`src/rtl/sd_cmd_rx.sv`:
```
// SD CMD line response receiver: deserialises 48/136-bit frames, checks CRC7 and framing.
// Optional NCR timeout counter is built only when SD_CMD_RX_TIMEOUT_EN is defined.
module sd_cmd_rx #(
  parameter int unsigned TIMEOUT_CYCLES = 64,
  parameter int unsigned CNT_W          = 8
) (
  input  logic         clk,
  input  logic         rst,
  input  logic         sample_en,
  input  logic         cmd_in,
  input  logic         arm,
  input  logic         resp_long,
  input  logic         crc_check,
  output logic         busy,
  output logic         resp_valid,
  output logic [135:0] resp,
  output logic         crc_err,
  output logic         frame_err,
  output logic         timeout
);

  typedef enum logic [1:0] {
    IDLE,
    WAIT_START,
    RECV,
    DONE
  } state_t;

  localparam logic [CNT_W-1:0] LEN_S   = CNT_W'(48);
  localparam logic [CNT_W-1:0] LEN_L   = CNT_W'(136);
  localparam logic [CNT_W-1:0] CRC_END_S = CNT_W'(40);
  localparam logic [CNT_W-1:0] CRC_BEG_L = CNT_W'(9);
  localparam logic [CNT_W-1:0] CRC_END_L = CNT_W'(128);

  if ((CNT_W < 8) || (TIMEOUT_CYCLES >= (1 << CNT_W))) begin : g_cfg_err
    $error("sd_cmd_rx: CNT_W too narrow for frame length or TIMEOUT_CYCLES");
  end

  state_t           state;
  state_t           state_nxt;
  logic             long_q;
  logic             chk_q;
  logic [CNT_W-1:0] bit_cnt;
  logic [CNT_W-1:0] bit_nxt;
  logic [CNT_W-1:0] frame_len;
  logic [6:0]       crc_q;
  logic [6:0]       crc_base;
  logic             crc_cover;
  logic             tx_bit;
  logic             to_hit;

  function automatic logic [6:0] crc7_step(input logic [6:0] c,
                                           input logic       d);
    logic fb;
    fb = c[6] ^ d;
    return {c[5], c[4], c[3], c[2] ^ fb, c[1], c[0], fb};
  endfunction

  assign bit_nxt   = bit_cnt + 1'b1;
  assign frame_len = long_q ? LEN_L : LEN_S;
  assign tx_bit    = long_q ? resp[134] : resp[46];

  // Long frames restart the CRC after the 8-bit header
  assign crc_base  = (long_q && bit_nxt == CRC_BEG_L) ? 7'd0 : crc_q;
  assign crc_cover = long_q ? (bit_nxt >= CRC_BEG_L && bit_nxt <= CRC_END_L)
                            : (bit_nxt <= CRC_END_S);

`ifdef SD_CMD_RX_TIMEOUT_EN
  localparam logic [CNT_W-1:0] TO_LAST = CNT_W'(TIMEOUT_CYCLES - 1);

  logic [CNT_W-1:0] to_cnt;

  always_ff @(posedge clk) begin
    if (rst) begin
      to_cnt <= '0;
    end else if (state == IDLE && arm) begin
      to_cnt <= '0;
    end else if (state == WAIT_START && sample_en && cmd_in) begin
      to_cnt <= to_cnt + 1'b1;
    end
  end

  assign to_hit = sample_en && cmd_in && (to_cnt == TO_LAST);
`else
  assign to_hit = 1'b0;
`endif

  always_ff @(posedge clk) begin
    if (rst) begin
      state <= IDLE;
    end else begin
      state <= state_nxt;
    end
  end

  always_comb begin
    state_nxt  = state;
    busy       = 1'b0;
    resp_valid = 1'b0;
    crc_err    = 1'b0;
    frame_err  = 1'b0;
    timeout    = 1'b0;
    unique case (state)
      IDLE: begin
        if (arm) state_nxt = WAIT_START;
      end
      WAIT_START: begin
        busy = 1'b1;
        if (sample_en && !cmd_in) begin
          state_nxt = RECV;
        end else if (to_hit) begin
          timeout   = 1'b1;
          state_nxt = IDLE;
        end
      end
      RECV: begin
        busy = 1'b1;
        if (sample_en && bit_nxt == frame_len) state_nxt = DONE;
      end
      DONE: begin
        resp_valid = 1'b1;
        crc_err    = chk_q && (resp[7:1] != crc_q);
        frame_err  = tx_bit || !resp[0];
        state_nxt  = IDLE;
      end
      default: state_nxt = IDLE;
    endcase
  end

  always_ff @(posedge clk) begin
    if (rst) begin
      long_q  <= 1'b0;
      chk_q   <= 1'b0;
      bit_cnt <= '0;
      crc_q   <= '0;
      resp    <= '0;
    end else begin
      unique case (state)
        IDLE: begin
          if (arm) begin
            long_q  <= resp_long;
            chk_q   <= crc_check;
            bit_cnt <= '0;
            crc_q   <= '0;
            resp    <= '0;
          end
        end
        WAIT_START: begin
          if (sample_en && !cmd_in) begin
            resp    <= {resp[134:0], 1'b0};
            bit_cnt <= CNT_W'(1);
            crc_q   <= crc7_step(7'd0, 1'b0);
          end
        end
        RECV: begin
          if (sample_en) begin
            resp    <= {resp[134:0], cmd_in};
            bit_cnt <= bit_nxt;
            if (crc_cover) crc_q <= crc7_step(crc_base, cmd_in);
          end
        end
        default: ;
      endcase
    end
  end

endmodule

```
`config.mk`:
```
export PLATFORM = ihp-sg13g2
export DESIGN_NAME = sd_cmd_rx
export DESIGN_NICKNAME = d
export VERILOG_FILES = /design/src/rtl/sd_cmd_rx.sv
export SDC_FILE = /design/constraint.sdc
export NUM_CORES = 1
export LEC_CHECK = 0
export ABC_AREA = 1
export ABC_CLOCK_PERIOD_IN_PS = 1550
export BUFFER_PORTS_ARGS = -buffer_cell sg13g2_buf_1
export CORE_UTILIZATION = 55
export DETAILED_ROUTE_END_ITERATION = 12
export PLACE_DENSITY = 0.78
export SLEW_MARGIN = 0
export SYNTH_ARGS = -nofsm -noshare
export SYNTH_HDL_FRONTEND = slang
export SYNTH_SLANG_ARGS = --single-unit
```
`constraint.sdc`:
```
create_clock -name clk -period 1.55 [get_ports clk]
set_input_delay 0.0775 -clock clk [delete_from_list [all_inputs] [get_ports clk]]
set_output_delay 0.0775 -clock clk [all_outputs]
set_load 0.02 [all_outputs]
```
==> results.py, run 1 <==
metrics = {
    "final_layout": {
        "area_growth_pct": 32.7,
        "multiInputGateArea_mm2": 0.00458,
        "seq_area_mm2": 0.00760,
        "n_fill_cell": 1056,
        "final_cells": 1178,
        "n_antenna_cell": 0,
        "post-route-util_pct": 74.1,
        "finalNetCount": 1182,
        "final_layout_size_suffix_gt1_share_pct": 8.15,
        "postLayoutCellArea_mm2": 0.0171,
    },
    "yosys": {
        "syn-cell-area_mm2": 0.0129,
        "ys_seq_area_share_pct": 58.9,
        "syn_area_per_cell_um2": 16.6,
        "yosysWarnings": 1,
        "synthMuxAreaShare_pct": 0,
        "synth_xor_area_share_pct": 1.01,
        "synthCells": 776,
        "ys_types": 28,
        "synth-main-ff-cell": "dfrbpq_1",
        "synth_comb_area_leader": "simple AND/OR/NAND/NOR gates",
        "synthTopCellsByCount": "157 x a21oi_1, 155 x dfrbpq_1, 143 x nor2_1",
        "synth.area.top_cells": "dfrbpq_1 59%, a21oi_1 11%, nor3_1 9.9%",
        "yosys.cell_count.top_type": "a21oi_1",
        "synth_largest_area_cell": "dfrbpq_1",
        "ys_seq_elements": 155,
        "yosys.area.top_type_share_pct": 58.9,
        "synth-simple-area-share_pct": 22.2,
        "synth_compound_area_share_pct": 12.3,
    },
    "hold_path": {
        "min_path_type": "in2reg",
        "whs_path_depth": 5,
    },
    "placement": {
        "placedCellCount": 1118,
        "place.gp.congestion": 0.557,
        "dp_hpwl_um": 19900,
        "postPlaceCellArea_mm2": 0.0155,
        "numPortBuffers": 146,
        "dpl_worst_slack_ps": 106,
    },
    "setup_path": {
        "path_cells": "nand3_1 -> nor3_2 -> nand4_1 -> nand2_2 -> nand4_1 -> buf_1 -> nand2_1 -> nand2b_1 -> nand3_1 -> a21oi_2",
        "reg2reg_to": "crc_q[3]",
        "arrival_ps": 1680,
        "r2r_start": "bit_cnt[0]",
        "ff2ff_setup_slack_ps": 120,
        "slowest_delay_ps": 200,
        "setup.worst_path.start": "bit_cnt[0]",
        "cpMaxStageDelayCell": "dfrbpq_2",
        "end_kind": "register",
        "crit_path_max_fanout": 4,
        "required_ps": 1800,
        "crit_type": "reg2reg",
        "endpoint": "crc_q[3]",
        "ff2ff_path_depth": 10,
        "start_kind": "register",
    },
    "clocking": {
        "insertion_delay_ps": 370,
        "ctsHtreeMaxLevel": 5,
        "clkSlewWorstSetupHoldPaths_ps": 30,
        "clk_root_buffer_cell": "buf_8",
        "numCtsBuffers": 49,
        "clk_path_buf_depth": 3,
        "cts_tree": "built",
        "numClockSinks": 155,
    },
    "floorplan": {
        "initial_utilization_pct": 55.9,
        "core_area_mm2": 0.0231,
        "die_area_mm2": 0.0354,
        "taps": 0,
        "io_pins": 148,
        "die_x_um": 188,
        "num_rows": 40,
        "die_h_um": 188,
    },
    "run": {
        "cap_violations": 0,
    },
    "grt": {
        "grt_max_degree": 17,
        "grt_pass1_vias": 6697,
        "grt_pass1_wl_um": 43400,
        "antenna_found_initial": 0,
        "grt_usage_pct": 10.3,
        "overflow": 0,
    },
    "timing": {
        "hold_violations": 0,
        "setup_viol": 0,
        "clock_skew_ps": 6.10,
        "min_period_ps": 1430,
        "worst_pin_slew_ps": 259,
        "slew_headroom_pct": 89.7,
        "drv_fanout": 1,
        "worst_slack_ps": 118,
        "fin_hold_ws_ps": 32.7,
        "setup_tns_ps": 0,
        "slew_viol_final": 0,
        "period_share_pct": 92.4,
        "timing.fmax_ghz": 0.698,
    },
    "route": {
        "drt-initial-drc-count": 333,
        "drt_wl_total_um": 26600,
        "routed_via_density": 5.41,
        "detail-route-antenna-nets": 0,
        "routed.top_layer": "Metal4",
        "drt-metal2-wl_um": 14300,
        "drtPass1Iterations": 4,
        "routed-wl-metal3_um": 11600,
        "wl_per_cell_um": 22.6,
        "drc": 0,
        "num_vias": 6370,
        "metal4_length_um": 706,
    },
    "power": {
        "peakVddDrop_v": 0.00950,
        "powerDensity_mw_per_mm2": 982,
        "leakage_nw": 478,
        "total_power_mw": 16.8,
    },
    "outcome": {
        "status": "finished with violations",
        "violations": "max-fanout violations",
    },
}
-- logic make-up (layout without fill, tap and decap cells) --
family / after synthesis / count (layout)
AND/OR/NAND/NOR: 346 / 346
AO/OA/AOI/OAI: 172 / 172
flip-flops: 155 / 155
buffers and inverters: 92 / 340
XOR/XNOR: 9 / 9
other: 2 / 156
-- cell type report --
cell class / instances / area share [%]
Timing Repair Buffer: 262 / 12.4
Tie cell: 156 / 6.62
Multi-Input combinational cell: 527 / 26.8
Sequential cell: 155 / 44.4
Clock inverter: 5 / 0.159
Inverter: 24 / 0.806
Clock buffer: 49 / 8.79
-- power breakdown --
part           switching [mW]  internal, mW  total, mW
registers               0.629          7.12       7.75
clock network            1.36          3.07       4.43
logic                    3.06          1.57       4.63
-- worst min path at each step --
stage          startpoint  endpoint  slack [ps]
6_report              arm    long_q          30
3_5_place_dp        chk_q     chk_q         290
3_3_place_gp        chk_q     chk_q         280
2_1_floorplan      cmd_in   resp[0]         200
4_1_cts               arm    long_q           9
5_1_grt               arm    long_q          20
-- cell usage in the layout, fill, tap and decap left out --
| cell | instances |
|---|---|
| nand2_2 | 5 |
| xnor2_1 | 6 |
| buf_1 | 232 |
| buf_8 | 41 |
| nand2_1 | 30 |
| nand2b_1 | 3 |
| buf_16 | 16 |
| o21ai_1 | 8 |
| nor2_1 | 142 |
| inv_2 | 4 |
| nor4_1 | 1 |
| xor2_1 | 3 |
| nor3_2 | 1 |
| nor2b_2 | 2 |
| dfrbpq_2 | 3 |
| a21oi_1 | 157 |
| and2_1 | 1 |
| nor2_2 | 2 |
| dfrbpq_1 | 152 |
| tiehi | 155 |
| buf_4 | 3 |
| and4_1 | 1 |
| dlygate4sd3_1 | 4 |
| buf_2 | 15 |
| inv_1 | 25 |
| a22oi_1 | 3 |
| nand4_1 | 3 |
| nor3_1 | 140 |
| nand3_1 | 15 |
| a21o_2 | 1 |
| a21oi_2 | 3 |
| tielo | 1 |
-- sequential cells by signal, indices dropped and copies added (netlist names) --
| register | cells |
|---|---|
| resp | 136 |
| bit_cnt | 8 |
| crc_q | 7 |
| state | 2 |
| chk_q | 1 |
| long_q | 1 |
-- critical path: cells and delay by family (launching register included) --
family	cells	cell delay, ps
buffers and inverters	1	110
and+or+nand+nor	8	920
AOI/OAI and AO/OA	1	70
DFF	1	200
-- repair_timing --
action,CTS,global route
hold buffers,4,0
setup endpoints to repair,0,63
setup buffers,0,3
gates resized for setup,0,8
endpoints found under the hold margin,4,0
-- routing by layer --
layer,track usage (%),vias up
Metal4,0.163,0
Metal1,-,3413
Metal5,0,-
Metal2,26.7,2843
Metal3,15.7,114
No activity file was read; power rests on OpenSTA's default activity.
==> inputs of run 2 (changes only) <==
--- a/config.mk
+++ b/config.mk
@@ -7,9 +7,9 @@
 export LEC_CHECK = 0
 export ABC_AREA = 1
-export ABC_CLOCK_PERIOD_IN_PS = 1550
+export ABC_CLOCK_PERIOD_IN_PS = 1300
 export BUFFER_PORTS_ARGS = -buffer_cell sg13g2_buf_1
-export CORE_UTILIZATION = 55
+export CORE_UTILIZATION = 50
 export DETAILED_ROUTE_END_ITERATION = 12
-export PLACE_DENSITY = 0.78
+export PLACE_DENSITY = 0.75
 export SLEW_MARGIN = 0
 export SYNTH_ARGS = -nofsm -noshare
==> constraint.sdc (replaced) <==
create_clock -name clk -period 1.3 [get_ports clk]
set_input_delay 0.065 -clock clk [delete_from_list [all_inputs] [get_ports clk]]
set_output_delay 0.065 -clock clk [all_outputs]
set_load 0.01 [all_outputs]
==> run 2 against run 1 <==
The flow finishes with violations (max-fanout violations, negative setup slack). Non-clock buffer count is 27 higher. Via count rose by 2.1%. Global-route usage decreased by 0.89 points. Register-to-register slack worse by 250 ps. First-iteration DRC count is 11% higher. Die area grew 8.1%. Routed wire length grew 1.5%. Sequential cell count stayed put. Clock-buffer cell count rose by 1. Highest routed layer is now Metal5.
==> results.py, run 2 (same netlist as run 1, synthesis figures left out) <==
metrics = {
    "clocking": {
        "insertion_delay_ps": 370,
        "numClockSinks": 155,
        "clkSlewWorstSetupHoldPaths_ps": 30,
        "clk_path_buf_depth": 3,
        "clk_root_buffer_cell": "buf_8",
        "ctsHtreeMaxLevel": 5,
        "cts_tree": "built",
        "numCtsBuffers": 49,
    },
    "timing": {
        "min_period_ps": 1430,
        "rsz0062_at_grt": "yes",
        "timing.fmax_ghz": 0.699,
        "hold_violations": 0,
        "setup_viol": 7,
        "fin_hold_ws_ps": 26.7,
        "slew_headroom_pct": 91.5,
        "worst_pin_slew_ps": 212,
        "clock_skew_ps": 5.48,
        "slew_viol_final": 0,
        "period_share_pct": 110,
        "worst_slack_ps": -131,
        "drv_fanout": 1,
    },
    "final_layout": {
        "postLayoutCellArea_mm2": 0.0175,
        "finalNetCount": 1209,
        "regMostFlops": "resp",
        "final_common_cell": "buf_1",
        "n_fill_cell": 1271,
        "largest_reg_flops": 136,
        "post-route-util_pct": 69.1,
        "n_antenna_cell": 0,
        "reg_top3": "resp x136, bit_cnt x8, crc_q x7",
        "layout_common_cells": "228 x buf_1, 155 x tiehi, 154 x a21oi_1",
        "area_growth_pct": 36.0,
        "final_layout_size_suffix_gt1_share_pct": 12.8,
    },
    "outcome": {
        "violations": "max-fanout violations, negative setup slack",
        "status": "finished with violations",
    },
    "grt": {
        "grt_pass1_vias": 6478,
        "grt_max_degree": 17,
        "antenna_found_initial": 0,
        "overflow": 0,
        "grt_usage_pct": 9.45,
        "grt_pass1_wl_um": 43000,
    },
    "placement": {
        "dp_hpwl_um": 20400,
        "postPlaceCellArea_mm2": 0.0156,
        "numPortBuffers": 146,
        "place.gp.congestion": 0.512,
    },
    "floorplan": {
        "die_x_um": 196,
        "initial_utilization_pct": 50.8,
        "taps": 0,
        "io_pins": 148,
        "die_h_um": 196,
        "num_rows": 42,
        "core_area_mm2": 0.0254,
        "die_area_mm2": 0.0382,
    },
    "setup_path": {
        "start_kind": "register",
        "ff2ff_setup_slack_ps": -130,
        "crit_type": "reg2reg",
        "arrival_ps": 1670,
        "crit_path_max_fanout": 7,
        "end_kind": "register",
        "required_ps": 1540,
    },
    "route": {
        "routed_via_density": 5.39,
        "drt-metal2-wl_um": 14800,
        "drt_wl_total_um": 27000,
        "routed-wl-metal3_um": 11300,
        "metal4_length_um": 926,
        "wl_per_cell_um": 22.4,
        "num_vias": 6501,
        "drc": 0,
        "drtPass1Iterations": 5,
        "drt-initial-drc-count": 368,
        "detail-route-antenna-nets": 0,
    },
    "run": {
        "cap_violations": 0,
    },
    "hold_path": {
        "min_path_type": "in2reg",
    },
    "power": {
        "powerDensity_mw_per_mm2": 1130,
        "peakVddDrop_v": 0.0324,
        "leakage_nw": 588,
    },
}
## run 2: timing repair
item                                    in CTS  in global routing
setup buffers                                6                  2
resized for setup                           19                 50
cloned                                       0                  0
pin swaps                                    8                  7
endpoints found under the setup margin      36                141
hold buffers                                 3                  0
endpoints found under the hold margin        3                  0
## run 2: worst paths after layout
path | from | end | cells past startpoint
setup / recovery | bit_cnt[1] | crc_q[2] | 11
hold / removal | cmd_in | resp[0] | 4
setup reg to reg | bit_cnt[1] | crc_q[2] | 11
hold reg to reg | resp[76] | resp[77] | 2
## run 2: report_power, final
part	internal, mW	switching, mW
registers	8.49	0.745
logic	2.17	3.24
clock network	3.66	1.58
## run 2: layout make-up
class / count / area, µm² / share of cell area [%]
inverters: 24 / 142 / 0.807
clock buffers: 50 / 1510 / 8.62
repair buffers: 289 / 2410 / 13.8
flip-flops and latches: 155 / 7610 / 43.4
multi-input cells: 527 / 4700 / 26.8
tie cells: 156 / 1130 / 6.46
clock inverters: 5 / 27.2 / 0.155
## run 2: critical path: stages, from the launching register on
cell and delay [ps]:
dfrbpq_2 200, nand3_1 130, nor3_2 140, nand2_2 90, xor2_1 140, inv_2 60, nor2_2 70, nand3_1 110
nand2_2 60, a21o_2 170, nand2_1 70, a21oi_1 80
## run 2: routing by layer
layer / track usage, % / vias to the layer above / part of all wire (%)
Metal5: 0 / - / 0.015
Metal4: 0.312 / 2 / 3.4
Metal3: 14.0 / 156 / 42
Metal2: 24.7 / 2880 / 55
Metal1: - / 3463 / -
## run 2: through the flow
step | cells | setup slack [ps] | TNS (ps) | total power [mW]
floorplan | 930 | 2.73 | 0 | 12.1
global placement | 1140 | -46.1 | -304 | 14.2
detailed placement | 1140 | -131 | -1210 | 14.4
CTS | 1204 | -76.6 | -442 | 19.8
global route | 1206 | -229 | -1530 | 21.0
finish | 1206 | -131 | -837 | 19.9
==> inputs of run 3 (changes only) <==
CELL_PAD_IN_SITES_DETAIL_PLACEMENT = 1   (was not set)
CELL_PAD_IN_SITES_GLOBAL_PLACEMENT = 1   (was not set)
CORE_UTILIZATION = 40   (was 50)
REMOVE_ABC_BUFFERS = 1   (was not set)
==> run 3 against run 2 <==
The run still ends with max-fanout violations, negative setup slack unresolved. Critical path depth increased by 1. Clock power increased by 1%. Routed wire length increased by 11%. Die area increased by 20%. Combinational power increased by 5.2%. Sequential power increased by 0.5%. Sequential share of layout area decreased by 0.63 points. Design area increased by 1.3%. Clock skew increased by 1.8 ps. Highest routed layer unchanged.
==> results.py, run 3 (same netlist as run 1, synthesis figures left out) <==
metrics = {
    "floorplan": {
        "die_x_um": 215,
        "die_h_um": 215,
        "die_area_mm2": 0.0460,
        "taps": 0,
        "initial_utilization_pct": 40.5,
        "io_pins": 148,
        "core_area_mm2": 0.0318,
        "num_rows": 47,
    },
    "setup_path": {
        "required_ps": 1540,
        "start_kind": "register",
        "crit_type": "reg2reg",
        "crit_path_max_fanout": 7,
        "end_kind": "register",
        "arrival_ps": 1700,
    },
    "final_layout": {
        "regMostFlops": "resp",
        "final_layout_size_suffix_gt1_share_pct": 12.7,
        "area_growth_pct": 37.8,
        "final_common_cell": "buf_1",
        "postLayoutCellArea_mm2": 0.0178,
        "n_fill_cell": 2171,
        "seq_area_mm2": 0.00760,
        "multiInputGateArea_mm2": 0.00464,
        "final_cells": 1217,
        "largest_reg_flops": 136,
        "post-route-util_pct": 55.9,
        "reg_top3": "resp x136, bit_cnt x8, crc_q x7",
        "layout_common_cells": "223 x buf_1, 155 x a21oi_1, 155 x tiehi",
        "finalNetCount": 1221,
        "n_antenna_cell": 0,
    },
    "timing": {
        "rsz0062_at_grt": "yes",
        "hold_violations": 0,
        "slew_viol_final": 0,
        "slew_headroom_pct": 92.2,
        "min_period_ps": 1460,
        "period_share_pct": 112,
        "clock_skew_ps": 7.30,
        "worst_pin_slew_ps": 195,
        "worst_slack_ps": -158,
        "timing.fmax_ghz": 0.686,
        "setup_viol": 9,
        "drv_fanout": 1,
    },
    "route": {
        "num_vias": 6481,
        "wl_per_cell_um": 24.6,
        "routed-wl-metal3_um": 12800,
        "drc": 0,
        "drtPass1Iterations": 4,
        "drt-initial-drc-count": 204,
        "drt-metal2-wl_um": 16900,
        "drt_wl_total_um": 29900,
        "metal4_length_um": 279,
        "routed_via_density": 5.33,
        "detail-route-antenna-nets": 0,
    },
    "power": {
        "peakVddDrop_v": 0.0147,
        "powerDensity_mw_per_mm2": 1140,
        "leakage_nw": 868,
    },
    "grt": {
        "antenna_found_initial": 0,
        "grt_pass1_vias": 7130,
        "grt_max_degree": 17,
        "overflow": 0,
        "grt_pass1_wl_um": 47600,
        "grt_usage_pct": 8.78,
    },
    "placement": {
        "place.gp.congestion": 0.526,
        "postPlaceCellArea_mm2": 0.0159,
        "placedCellCount": 1144,
        "dpl_worst_slack_ps": -136,
        "numPortBuffers": 146,
        "dp_hpwl_um": 22500,
    },
    "clocking": {
        "insertion_delay_ps": 370,
        "cts_tree": "built",
        "clk_path_buf_depth": 3,
        "numClockSinks": 155,
        "clk_root_buffer_cell": "buf_8",
        "ctsHtreeMaxLevel": 5,
        "numCtsBuffers": 49,
        "clkSlewWorstSetupHoldPaths_ps": 30,
    },
    "hold_path": {
        "min_path_type": "in2reg",
    },
    "run": {
        "cap_violations": 0,
    },
    "outcome": {
        "violations": "max-fanout violations, negative setup slack",
        "status": "finished with violations",
    },
}
[run 3: cell types whose count changed in the layout (fill, tap and decap cells not counted), sizes merged]
cell / before / now
buf: 336 / 344
dlygate4sd3: 3 / 6
[run 3: final cells by class]
type,instances,area share (%)
multi-input cells,527,26.1
flip-flops and latches,155,42.8
tie cells,156,6.37
inverters,24,0.796
clock buffers,49,8.47
repair buffers,301,15.4
clock inverters,5,0.153
[run 3: metrics by stage]
stage	setup TNS [ps]	power, mW	hold slack (ps)
detailed placement	-1030	14.9	280
floorplan	-432460	10.7	115
global placement	-347	14.7	277
finish	-1170	20.3	53.9
global route	-5110	21.4	40.7
CTS	-478	20.3	30.4
[run 3: power by group]
part           switching [mW]  internal (mW)  total [mW]
logic                    3.32           2.38        5.69
registers               0.802           8.49        9.29
clock network            1.66           3.66        5.31
[run 3: final timing paths]
path,endpoint,cells past startpoint,slack (ps),startpoint
setup reg to reg,crc_q[6],12,-160,bit_cnt[1]
hold reg to reg,bit_cnt[4],2,310,bit_cnt[4]
setup / recovery,crc_q[6],12,-160,bit_cnt[1]
hold / removal,state[1],4,50,arm
[run 3: per-layer routing]
layer | vias up | track usage [%] | part of all wire [%]
Metal3 | 55 | 13.5 | 43
Metal2 | 2929 | 22.5 | 56
Metal4 | 2 | 0.0192 | 0.93
Metal5 | - | 0 | 0.0067
Metal1 | 3495 | - | -
[run 3: timing repair]
item | CTS | global route
resized for setup | 21 | 20
hold endpoints to repair | 8 | 0
setup endpoints to repair | 54 | 131
hold buffers | 6 | 0
setup buffers | 11 | 2
pin swaps | 8 | 1
[run 3: critical path, cell delays in order (launching register included)]
cell	delay (ps)
dfrbpq_2	190
nand3_1	130
nor3_2	140
buf_1	100
nand4_1	100
nand2_2	80
inv_2	40
nor2_2	70
nand3_1	110
nand2_2	60
a21o_2	170
nand2_1	70
a21oi_1	70
